===== config.mk =====
export PLATFORM = ihp-sg13g2
export DESIGN_NAME = mc_ctrl_fsm
export DESIGN_NICKNAME = d
export VERILOG_FILES = /design/src/rtl/mc_ctrl_fsm.sv
export SDC_FILE = /design/constraint.sdc
export NUM_CORES = 1
export LEC_CHECK = 0
export BUFFER_PORTS_ARGS = -buffer_cell sg13g2_buf_2
export CAP_MARGIN = 20
export CORE_MARGIN = 22
export CORE_UTILIZATION = 35
export CTS_CLUSTER_SIZE = 7
export DETAILED_ROUTE_END_ITERATION = 8
export GPL_TIMING_DRIVEN = 1
export SYNTH_ARGS = -nofsm -noshare
export SYNTH_HDL_FRONTEND = slang
export SYNTH_SLANG_ARGS = --single-unit

===== constraint.sdc =====
create_clock -name clk -period 1.37 [get_ports clk]
set_clock_uncertainty 0.15 [all_clocks]
set_input_delay 0.274 -clock clk [delete_from_list [all_inputs] [get_ports clk]]
set_output_delay 0.274 -clock clk [all_outputs]
set_load 0.02 [all_outputs]

===== src/rtl/mc_ctrl_fsm.sv =====
// Multi-cycle MIPS control unit: steps each instruction through
// fetch/decode/execute/memory/write-back and drives the datapath
// mux selects and write enables as Moore outputs.
module mc_ctrl_fsm #(
  parameter int unsigned STATE_W = 4
) (
  input  logic               clk,
  input  logic               reset,
  input  logic [5:0]         opcode,
  input  logic [5:0]         funct,
  input  logic               zero,
  output logic [1:0]         RegDst,
  output logic               ALUSrc,
  output logic [1:0]         DatatoReg,
  output logic               RegWrite,
  output logic               MemWrite,
  output logic               IRWrite,
  output logic               PCWrite,
  output logic [1:0]         PCSrc,
  output logic [1:0]         ExtOp,
  output logic [2:0]         ALUOp,
  output logic [STATE_W-1:0] state
);

  typedef enum logic [STATE_W-1:0] {
    FETCH   = STATE_W'(0),
    DECODE  = STATE_W'(1),
    EXE_R   = STATE_W'(2),
    EXE_I   = STATE_W'(3),
    MEM_ADR = STATE_W'(4),
    MEM_RD  = STATE_W'(5),
    MEM_WR  = STATE_W'(6),
    WB_ALU  = STATE_W'(7),
    WB_MEM  = STATE_W'(8),
    BRANCH  = STATE_W'(9),
    JUMP    = STATE_W'(10)
  } state_t;

  localparam logic [5:0] OP_RTYPE = 6'b000000;
  localparam logic [5:0] OP_ORI   = 6'b001101;
  localparam logic [5:0] OP_LUI   = 6'b001111;
  localparam logic [5:0] OP_LW    = 6'b100011;
  localparam logic [5:0] OP_SW    = 6'b101011;
  localparam logic [5:0] OP_BEQ   = 6'b000100;
  localparam logic [5:0] OP_J     = 6'b000010;
  localparam logic [5:0] OP_JAL   = 6'b000011;

  localparam logic [5:0] FN_ADDU  = 6'b100001;
  localparam logic [5:0] FN_SUBU  = 6'b100011;
  localparam logic [5:0] FN_JR    = 6'b001000;

  localparam logic [2:0] ALU_ADD  = 3'b000;
  localparam logic [2:0] ALU_SUB  = 3'b001;
  localparam logic [2:0] ALU_OR   = 3'b010;

  state_t     state_q;
  state_t     state_d;
  logic [5:0] op_q;
  logic [5:0] fn_q;

  // State register; opcode/funct captured on leaving DECODE so later
  // states decode from a private copy rather than the live IR lines.
  always_ff @(posedge clk) begin
    if (reset) begin
      state_q <= FETCH;
      op_q    <= '0;
      fn_q    <= '0;
    end else begin
      state_q <= state_d;
      if (state_q == DECODE) begin
        op_q <= opcode;
        fn_q <= funct;
      end
    end
  end

  // Next-state selection; DECODE dispatches on the live IR fields.
  always_comb begin
    state_d = FETCH;
    unique case (state_q)
      FETCH:  state_d = DECODE;
      DECODE: begin
        unique case (opcode)
          OP_RTYPE: begin
            if (funct == FN_ADDU || funct == FN_SUBU) state_d = EXE_R;
            else if (funct == FN_JR)                  state_d = JUMP;
            else                                      state_d = FETCH;
          end
          OP_ORI, OP_LUI: state_d = EXE_I;
          OP_LW, OP_SW:   state_d = MEM_ADR;
          OP_BEQ:         state_d = BRANCH;
          OP_J, OP_JAL:   state_d = JUMP;
          default:        state_d = FETCH;
        endcase
      end
      EXE_R, EXE_I: state_d = WB_ALU;
      MEM_ADR:      state_d = (op_q == OP_LW) ? MEM_RD : MEM_WR;
      MEM_RD:       state_d = WB_MEM;
      default:      state_d = FETCH;
    endcase
  end

  // Moore outputs from state and latched fields; reset forces everything low.
  always_comb begin
    RegDst    = '0;
    ALUSrc    = 1'b0;
    DatatoReg = '0;
    RegWrite  = 1'b0;
    MemWrite  = 1'b0;
    IRWrite   = 1'b0;
    PCWrite   = 1'b0;
    PCSrc     = '0;
    ExtOp     = '0;
    ALUOp     = ALU_ADD;
    if (!reset) begin
      unique case (state_q)
        FETCH: begin
          IRWrite = 1'b1;
          PCWrite = 1'b1;
        end
        EXE_R: begin
          ALUOp = (fn_q == FN_SUBU) ? ALU_SUB : ALU_ADD;
        end
        EXE_I: begin
          ALUSrc = 1'b1;
          ALUOp  = ALU_OR;
          ExtOp  = (op_q == OP_LUI) ? 2'b10 : 2'b00;
        end
        // ALU controls repeat the EXE values so the written result is stable.
        WB_ALU: begin
          RegWrite = 1'b1;
          if (op_q == OP_RTYPE) begin
            RegDst = 2'b01;
            ALUOp  = (fn_q == FN_SUBU) ? ALU_SUB : ALU_ADD;
          end else begin
            ALUSrc = 1'b1;
            ALUOp  = ALU_OR;
            ExtOp  = (op_q == OP_LUI) ? 2'b10 : 2'b00;
          end
        end
        MEM_ADR, MEM_RD: begin
          ALUSrc = 1'b1;
          ExtOp  = 2'b01;
        end
        MEM_WR: begin
          ALUSrc   = 1'b1;
          ExtOp    = 2'b01;
          MemWrite = 1'b1;
        end
        WB_MEM: begin
          RegWrite  = 1'b1;
          DatatoReg = 2'b01;
        end
        BRANCH: begin
          ALUOp   = ALU_SUB;
          ExtOp   = 2'b01;
          PCSrc   = 2'b01;
          PCWrite = zero;
        end
        JUMP: begin
          PCWrite = 1'b1;
          if (op_q == OP_RTYPE) begin
            PCSrc = 2'b11;
          end else begin
            PCSrc = 2'b10;
            if (op_q == OP_JAL) begin
              RegWrite  = 1'b1;
              RegDst    = 2'b10;
              DatatoReg = 2'b10;
            end
          end
        end
        default: ;
      endcase
    end
  end

  assign state = state_q;

endmodule


---- After elaboration in Yosys (flattened, before gate mapping) ----
Index checks and enable logic that the tools add are counted.
word-level totals
  input port bits ......................... 15
  output and inout bits ................... 20
  register bits ........................... 16
  logic and storage cells ................. 75
operators by class
  eq/ne operators ......................... 24
  reductions and logical operators ........ 12
  mux-type cells .......................... 36
operator list
  operator            number
  $pmux 4 s5          2
  $eq 6x6->1 const B  6
  $eq 6x4->1 const B  4
  $mux 2              11
  $eq 6x2->1 const B  3
  $eq 4x3->1 const B  4
  $mux 1              13
  $eq 4x4->1 const B  3
  $logic_not 6->1     2
  $pmux 2 s2          3
  $reduce_or 2->1     6
  $eq 4x2->1 const B  2
  $mux 4              2
  $pmux 2 s4          1
  $reduce_or 4->1     2
  $eq 6x3->1 const B  1
  $pmux 1 s2          3
  $pmux 2 s3          1
  $eq 4x1->1 const B  1
  $logic_not 4->1     1
  $logic_or 1x1->1    1

---- Longest topological paths before layout ----
Gate-level depths: netlist of run 1.
  depth in word-level cells ............... 5
  gate-level depth with buffers ........... 6
  depth with buffers taken out ............ 5

---- Least setup slack after synthesis of run 1 ----
No wires, ideal clock.
  path kind ............................... reg2out
  start ................................... register state_q[3], in the netlist state[3]
  end ..................................... output RegDst[1]
  slack ................................... -96 ps
  data arrival time ....................... 1042 ps
  cell stages (with the launch flop) ...... 5
  path through ............................ dfrbpq_1 > nor2b_1 > nand2b_1 > nor3_1 > buf_1
between the ends
  cells in the longest elaborated chain, start to end .. 3
  elaborated cells between the ends (all ways) .. 4
  those cells by class .................... eq/ne (2); mux (2)
ends and longest elaborated chain
  item                                      line  RTL
  from (decl)                               56    state_t state_q;
  from (signal assigned)                    69    state_q <= state_d;
  $eq 4x4->1 or $eq 4x3->1 (tied branches)  116   unique case (state_q)
  $pmux 2 s2 *                              116
  $mux 2 *                                  115   if (!reset) begin
  to (decl)                                 12    output logic [1:0] RegDst,
Every way passes the cells marked *; elsewhere a longest branch is shown, timed or not.

---- Worst setup path in the final report of run 1 ----
  start ................................... register op_q[1]
  end ..................................... output ALUOp[0]
between the ends
  cells in the longest elaborated chain, start to end .. 4
ends and longest elaborated chain
  item                    line  RTL
  from (decl)             58    logic [5:0] op_q;
  from (signal assigned)  71    op_q <= opcode;
  $logic_not 6->1         132   if (op_q == OP_RTYPE) begin
  $mux 2                  132
  $pmux 2 s4              116
  $mux 2                  115
  to (decl)               21    output logic [2:0] ALUOp,
Every way passes these cells.

==> results by group, run 1 <==
Status
  • Status: finished with violations
  • Failing checks: setup timing

Synthesis
  • Main flop type after synthesis: dfrbpq_1
  • Cell variety after synth: 27
  • Syn_area_per_cell: 12.9 sq um
  • Sequential-to-total area share from yosys stat: 38.9%
  • Warnings, synthesis: 1
  • Seq cells post-synth: 16
  • Mapped Cells: 156
  • Synthesized cell area: 2020 sq um

Cells and area
  • Fin util: 52.0%
  • N_diodes: 0
  • Post-route insts no fill: 232
  • Most common cell after layout, fill and taps aside: buf_2
  • Final net count: 249
  • Layout cell share with drive strength beyond 1: 32.8%
  • Commonest non-fill, non-tap cells in the layout: buf_2 (40), nand2_1 (31), buf_1 (21), a21oi_1 (17), tiehi (16)
  • Area growth syn-to-layout: 40.4%
  • Fin area: 2830 sq um

Place
  • Post-DP HPWL: 4090 um
  • GPL Wtd Cong: 0.542
  • PortBufs: 33
  • Area post-placement: 2510 sq um
  • Pre-CTS setup slack: 0.0210 ns
  • Cells after DPL: 214

STA
  • Fin Hold WS: 0.121 ns
  • Final Max Slew Viols: 0
  • Slew HR: 93.3%
  • Final worst setup slack: -0.0845 ns
  • RSZ-0062 raised after global routing: true
  • Maximum clock frequency: 688 MHz
  • Final hold violations: 0
  • Setup violators final: 6
  • Period utilisation layout: 106%
  • Max-fanout violation count: 0
  • Slew @ Worst Pin: 0.169 ns
  • Post-route minimum period: 1.45 ns
  • Setup_tns: -0.309 ns

Clocking
  • Total CTS buffers: 5
  • # clock sinks: 16
  • H-tree level count: 2
  • Worst-Skew Late Latency: 0.18 ns
  • Reg clk slew, reported paths: 0.04 ns
  • CTS tree: done
  • Clk root buf: buf_4
  • Clk buf depth: 2
  • CTS Hold Bufs: 0

GRT
  • Overflow after GRT: 0
  • GRT Total Usage: 5.10%
  • Vias in the first global route: 1298
  • Antenna violations before repair: 0
  • Largest net degree at the start of global routing: 9
  • Global-route wire length before repair: 8040 um

Worst hold path
  • Hold Path Depth: 3
  • Min-Delay Endpoint: fn_q[1]
  • Hold Crit Class: input port to flop
  • Startpoint of the worst hold path: funct[1]

Routing
  • Initial DRT Pass Iterations: 4
  • Routed len/inst: 22.5 um
  • Vias: 1275
  • Drt total wl: 5210 um
  • Vias per cell: 5.50
  • Drt initial violations: 44
  • Post-route ant nets: 0
  • DR DRC count: 0

Floorplanning
  • Total die area: 14400 sq um
  • # IOs: 35
  • Row cnt: 19
  • Die Y: 120 um
  • Starting Density: 37.0%
  • Well-Tap Cells: 0
  • Die Span X: 120 um
  • Floorplan Core Area: 5450 sq um

Critical path
  • RR Startpoint: state[1]
  • Crit path max-delay cell type: dfrbpq_2
  • Worst Setup End Kind: primary output
  • R2r setup slk: 0.14 ns
  • Critical path fanouts, max: 3
  • R2R depth: 7
  • CP Launch Type: flop
  • Top cell by count, worst path: buf_2
  • Critical R2R Capture: fn_q[4]
  • WP data required: 0.95 ns
  • Crit path arrival time: 1.03 ns
  • Crit path cell chain: nor4_2 > and2_1 > buf_2 > nand4_1 > nand2_1 > buf_2
  • CP max stage delay: 0.20 ns
  • WS Path Type: flop to primary output

Power
  • Max IR drop VDD: 0.00246 V
  • Leakage power: 174 nW
  • Total power: 1.24 mW
  • Power density over the cells: 439 nW/um^2

Flow run
  • Max cap viols: 0
==> cell families (layout without fill, tap and decap cells) <==
| family | Yosys count | in the layout | synth area share (%) |
|---|---|---|---|
| other cells | 2 | 17 | 0.719 |
| flops | 16 | 16 | 38.9 |
| buf+inv | 15 | 76 | 5.58 |
| simple gates | 91 | 91 | 39.4 |
| compound gates | 32 | 32 | 15.5 |
==> worst max path at each step <==
stage                            to     start  depth (start not counted)  slack (ns)
final                      ALUOp[0]   op_q[1]                          6       -0.08
after global routing       ALUOp[0]   op_q[1]                          6       -0.16
after CTS                  ALUOp[0]  state[1]                          5       -0.05
after detailed placement   ALUOp[0]     reset                          6        0.02
after global placement     ALUOp[0]     reset                          6        0.04
after floorplan           RegDst[1]  state[3]                          4        0.02
==> final cells by class <==
type | count | area (sq um)
inverter | 5 | 27.2
tie | 17 | 123
clock buffer | 5 | 72.6
sequential | 16 | 797
timing repair buffer | 66 | 624
fill | 341 | 2610
multi-input combinational | 123 | 1190
==> cells in the mapped netlist, types with 2 or more instances <==
master | n | area [sq um]
nand2b_1 | 6 | 54.4
and2_1 | 4 | 36.3
inv_1 | 5 | 27.2
nand2_1 | 32 | 232
a21oi_1 | 18 | 163
nor4_1 | 3 | 32.7
nor2b_1 | 4 | 36.3
or2_1 | 6 | 54.4
a22oi_1 | 4 | 43.4
a221oi_1 | 2 | 29.0
nand4_1 | 4 | 43.5
dfrbpq_1 | 16 | 784
nand3_1 | 5 | 45.4
o21ai_1 | 7 | 63.5
nor4_2 | 2 | 43.5
buf_2 | 3 | 27.2
nor3_1 | 7 | 63.5
nor2_1 | 14 | 102
buf_1 | 6 | 43.5
==> what timing repair did <==
action                     4_1_cts  5_1_grt
pin swaps                        9       11
setup buffers                    7        7
setup endpoints to repair       13       15
resized for setup               18       16
==> registers in the layout, indices dropped and copies added (netlist names) <==
signal and flops:
fn_q 6, op_q 6, state 4
==> critical path, delay by kind of cell (launching register included) <==
family / cells / cell delay (ns)
simple gates: 4 / 0.44
flops: 1 / 0.20
buf+inv: 2 / 0.20
==> power breakdown <==
| part | total, mW | switching [mW] | internal, mW |
|---|---|---|---|
| clock | 0.239 | 0.106 | 0.133 |
| sequential | 0.713 | 0.0216 | 0.691 |
| combinational | 0.292 | 0.162 | 0.130 |
==> per-layer routing <==
metal   vias up  track usage (%)  wire (um)
Metal1      682                -          -
Metal2      578             13.8       2950
Metal3       15             7.41       2230
Metal4        0                0         36
Metal5        -                0          0
Note: power is estimated with default switching activity, not from simulation.
==> run 2: changes to the inputs <==
Settings changed: CORE_UTILIZATION 35 to 30.
==> results by group, run 2 (synthesis results as in run 1) <==
Status
  • Status: finished with violations
  • Failing checks: setup timing

Critical path
  • Crit path arrival time: 1.02 ns
  • Critical path fanouts, max: 2
  • Critical R2R Capture: fn_q[0]
  • WS Path Type: flop to primary output
  • CP max stage delay: 0.19 ns
  • R2R depth: 8
  • Crit path max-delay cell type: dfrbpq_2
  • Worst Setup End Kind: primary output
  • WP data required: 0.95 ns
  • CP Launch Type: flop
  • R2r setup slk: 0.11 ns
  • Crit path cell chain: nor4_2 > and2_1 > nand3_1 > buf_1 > nor3_2 > buf_2
  • RR Startpoint: state[1]

Place
  • GPL Wtd Cong: 0.511
  • PortBufs: 33
  • Pre-CTS setup slack: -0.00635 ns
  • Post-DP HPWL: 3990 um

Worst hold path
  • Hold Crit Class: input port to flop
  • Startpoint of the worst hold path: funct[4]
  • Min-Delay Endpoint: fn_q[4]
  • Hold Path Depth: 3

Routing
  • Vias: 1285
  • DR DRC count: 0
  • Highest metal used: Metal4
  • Routed len/inst: 21.8 um
  • Routed Metal4 length: 99 um
  • Drt total wl: 5190 um
  • Vias per cell: 5.40
  • WL Metal2: 2840 um
  • Initial DRT Pass Iterations: 4
  • Post-route ant nets: 0
  • Metal3 routed WL: 2250 um
  • Drt initial violations: 68

Cells and area
  • Most common cell after layout, fill and taps aside: buf_2
  • Final net count: 255
  • N_diodes: 0
  • Area growth syn-to-layout: 44.5%
  • Commonest non-fill, non-tap cells in the layout: buf_2 (36), nand2_1 (31), buf_1 (30), tiehi (16), a21oi_1 (15)
  • Layout cell share with drive strength beyond 1: 31.9%

Clocking
  • Total CTS buffers: 5
  • Worst-Skew Late Latency: 0.18 ns
  • CTS tree: done
  • H-tree level count: 2
  • # clock sinks: 16
  • Clk root buf: buf_4
  • Clk buf depth: 2
  • Reg clk slew, reported paths: 0.04 ns

Power
  • Leakage power: 233 nW
  • Power density over the cells: 428 nW/um^2
  • Max IR drop VDD: 0.00290 V

STA
  • Period utilisation layout: 106%
  • Setup violators final: 8
  • Final Max Slew Viols: 0
  • Setup_tns: -0.305 ns
  • Slew HR: 92.9%
  • Post-route minimum period: 1.45 ns
  • RSZ-0062 raised after global routing: true
  • Maximum clock frequency: 691 MHz
  • Final worst setup slack: -0.0776 ns
  • Slew @ Worst Pin: 0.177 ns
  • Max-fanout violation count: 0
  • Final hold violations: 0

GRT
  • Antenna violations before repair: 0
  • Global-route wire length before repair: 7850 um
  • Vias in the first global route: 1283
  • Overflow after GRT: 0
  • GRT Total Usage: 4.48%
  • Largest net degree at the start of global routing: 9

Floorplanning
  • Row cnt: 21
  • Floorplan Core Area: 6480 sq um
  • Starting Density: 31.1%
  • Total die area: 15900 sq um
  • Well-Tap Cells: 0
  • # IOs: 35
  • Die Y: 126 um
  • Die Span X: 126 um

Flow run
  • Max cap viols: 0
-- run 2: routing by layer --
layer,track usage (%),vias up
Metal2,11.2,567
Metal1,-,694
Metal5,0,-
Metal3,7.21,24
Metal4,0,0
-- run 2: worst max path at each step --
stage,to,startpoint
floorplan,RegDst[1],state[3]
global placement,ALUOp[0],reset
detailed placement,ALUOp[0],reset
CTS,ALUOp[0],state[1]
global route,RegDst[0],op_q[1]
finish,RegDst[0],op_q[1]
-- run 2: what timing repair did --
action / 4_1_cts / 5_1_grt
gates resized for setup: 18 / 20
setup buffers: 4 / 13
endpoints found under the setup margin: 13 / 15
cloned: 0 / 0
hold buffers: 0 / 0
pin swaps: 8 / 18
-- run 2: critical path, delay by kind of cell (launching register included) --
kind	cells	cell delay, ns
and+or+nand+nor	4	0.42
buffers and inverters	2	0.22
DFF	1	0.19
-- run 2: power breakdown --
group | switching [mW] | internal, mW | total, mW
Clock | 0.105 | 0.133 | 0.239
Sequential | 0.0211 | 0.692 | 0.713
Combinational | 0.165 | 0.131 | 0.296
-- run 2: final cells by class --
| type | count | area, sq um |
|---|---|---|
| clock buffer | 5 | 72.6 |
| tie | 17 | 123 |
| fill | 424 | 3560 |
| inverter | 5 | 27.2 |
| sequential | 16 | 797 |
| multi-input combinational | 123 | 1210 |
| timing repair buffer | 72 | 686 |
-- run 2: through the flow --
step / power (mW) / utilization [%] / area, sq um / instances / hold slack, ns
detailed placement: 0.955 / 38.9 / 2520 / 217 / 0.140
global placement: 0.955 / 38.9 / 2520 / 217 / 0.137
CTS: 1.22 / 41.6 / 2690 / 226 / 0.108
floorplan: 0.865 / - / 2130 / 171 / 0.126
finish: 1.25 / 45.0 / 2920 / 238 / 0.118
global route: 1.31 / 45.0 / 2920 / 238 / 0.0995
==> run 3: changes to the inputs <==
Settings changed: BUFFER_PORTS_ARGS -buffer_cell sg13g2_buf_2 to default, DONT_BUFFER_PORTS from default to 1, TNS_END_PERCENT from default to 10.
==> results by group, run 3 (synthesis results as in run 1) <==
Status
  • Status: finished with violations
  • Failing checks: setup timing

Power
  • Total power: 1.20 mW
  • Power density over the cells: 473 nW/um^2
  • Leakage power: 254 nW
  • Max IR drop VDD: 0.00469 V

STA
  • RSZ-0062 raised after global routing: true
  • Final worst setup slack: -0.0392 ns
  • Post-route minimum period: 1.41 ns
  • Slew HR: 92.5%
  • Maximum clock frequency: 710 MHz
  • Period utilisation layout: 103%
  • Final Max Slew Viols: 0
  • Slew @ Worst Pin: 0.187 ns
  • Max-fanout violation count: 0
  • Setup violators final: 6
  • Final hold violations: 0

GRT
  • Vias in the first global route: 1171
  • GRT Total Usage: 4.44%
  • Global-route wire length before repair: 7520 um
  • Antenna violations before repair: 0
  • Overflow after GRT: 0
  • Largest net degree at the start of global routing: 12

Clocking
  • Clk buf depth: 2
  • CTS tree: done
  • Worst-Skew Late Latency: 0.19 ns
  • Total CTS buffers: 5
  • Clk root buf: buf_4
  • # clock sinks: 16
  • Reg clk slew, reported paths: 0.04 ns
  • H-tree level count: 2

Floorplanning
  • Die Y: 126 um
  • Die Span X: 126 um
  • Starting Density: 31.1%
  • Total die area: 15900 sq um
  • # IOs: 35
  • Well-Tap Cells: 0
  • Row cnt: 21
  • Floorplan Core Area: 6480 sq um

Critical path
  • Crit path arrival time: 0.99 ns
  • Critical path fanouts, max: 4
  • WS Path Type: flop to primary output
  • WP data required: 0.95 ns
  • Worst Setup End Kind: primary output
  • CP Launch Type: flop

Cells and area
  • Commonest non-fill, non-tap cells in the layout: nand2_1 (30), a21oi_1 (18), buf_2 (18), tiehi (16), nor2_1 (12)
  • Final net count: 217
  • Most common cell after layout, fill and taps aside: nand2_1
  • Area growth syn-to-layout: 25.5%
  • N_diodes: 0
  • Post-route insts no fill: 200
  • Layout cell share with drive strength beyond 1: 24.0%
  • Fin area: 2530 sq um

Flow run
  • Max cap viols: 0

Routing
  • DR DRC count: 0
  • Drt initial violations: 55
  • Vias: 1180
  • Drt total wl: 4950 um
  • Vias per cell: 5.90
  • Post-route ant nets: 0
  • Routed len/inst: 24.7 um
  • Initial DRT Pass Iterations: 4

Place
  • Area post-placement: 2310 sq um
  • Cells after DPL: 189
  • PortBufs: 0
  • Post-DP HPWL: 3810 um
  • GPL Wtd Cong: 0.509

Worst hold path
  • Hold Crit Class: input port to flop
[run 3: cell count changes in the layout (fill, tap and decap cells not counted), sizes merged]
cell / delta
buf: -41
dlygate4sd3: +3
[run 3: where the power goes]
| group | switching, mW | total (mW) | internal (mW) |
|---|---|---|---|
| clock | 0.110 | 0.244 | 0.134 |
| combinational | 0.132 | 0.237 | 0.105 |
| sequential | 0.0251 | 0.717 | 0.692 |
| total | 0.267 | 1.20 | 0.931 |
[run 3: layout make-up]
class | instances | area (sq um)
sequential | 16 | 797
inverter | 5 | 27.2
fill | 435 | 3940
multi-input combinational | 123 | 1140
timing repair buffer | 34 | 368
tie | 17 | 123
clock buffer | 5 | 72.6
[run 3: what timing repair did]
item | 4_1_cts | 5_1_grt
pin swaps | 10 | 4
hold buffers | 3 | 0
hold endpoints to repair | 5 | 0
setup endpoints to repair | 14 | 15
gates resized for setup | 21 | 2
setup buffers | 3 | 0
[run 3: path summary, 6_finish.rpt]
kind	start	end	slack, ns	cells past startpoint
setup / recovery	state[1]	PCWrite	-0.04	7
hold / removal	opcode[3]	op_q[3]	0.04	2
setup reg to reg	state[0]	fn_q[1]	0.18	6
hold reg to reg	fn_q[2]	fn_q[2]	0.15	2
[run 3: worst max-delay path, cell delays in order, from the launching register on]
cell and delay, ns:
dfrbpq_2 0.21, buf_2 0.10, nor2b_2 0.12, a21oi_1 0.04
nand2_1 0.05, o21ai_1 0.05, nor3_1 0.10, buf_2 0.13
[run 3: metrics by stage]
step / util, % / setup TNS, ns / hold slack, ns / setup slack [ns]
after floorplan: - / 0 / 0.126 / 0.0155
after global placement: 35.7 / 0 / 0.132 / 0.0804
after detailed placement: 35.7 / 0 / 0.136 / 0.0611
after CTS: 39.0 / -0.166 / 0.0414 / -0.0416
after global routing: 39.1 / -1.03 / 0.0299 / -0.114
final: 39.1 / -0.133 / 0.0411 / -0.0392
[run 3: per-layer routing]
layer / global-route usage (%) / wire length, um / part of all wire [%] / vias to the layer above
Metal4: 0 / 121 / 2.4 / 0
Metal3: 6.62 / 2160 / 44 / 27
Metal1: - / - / - / 616
Metal2: 11.8 / 2660 / 54 / 537
Metal5: 0 / 0 / 0 / -
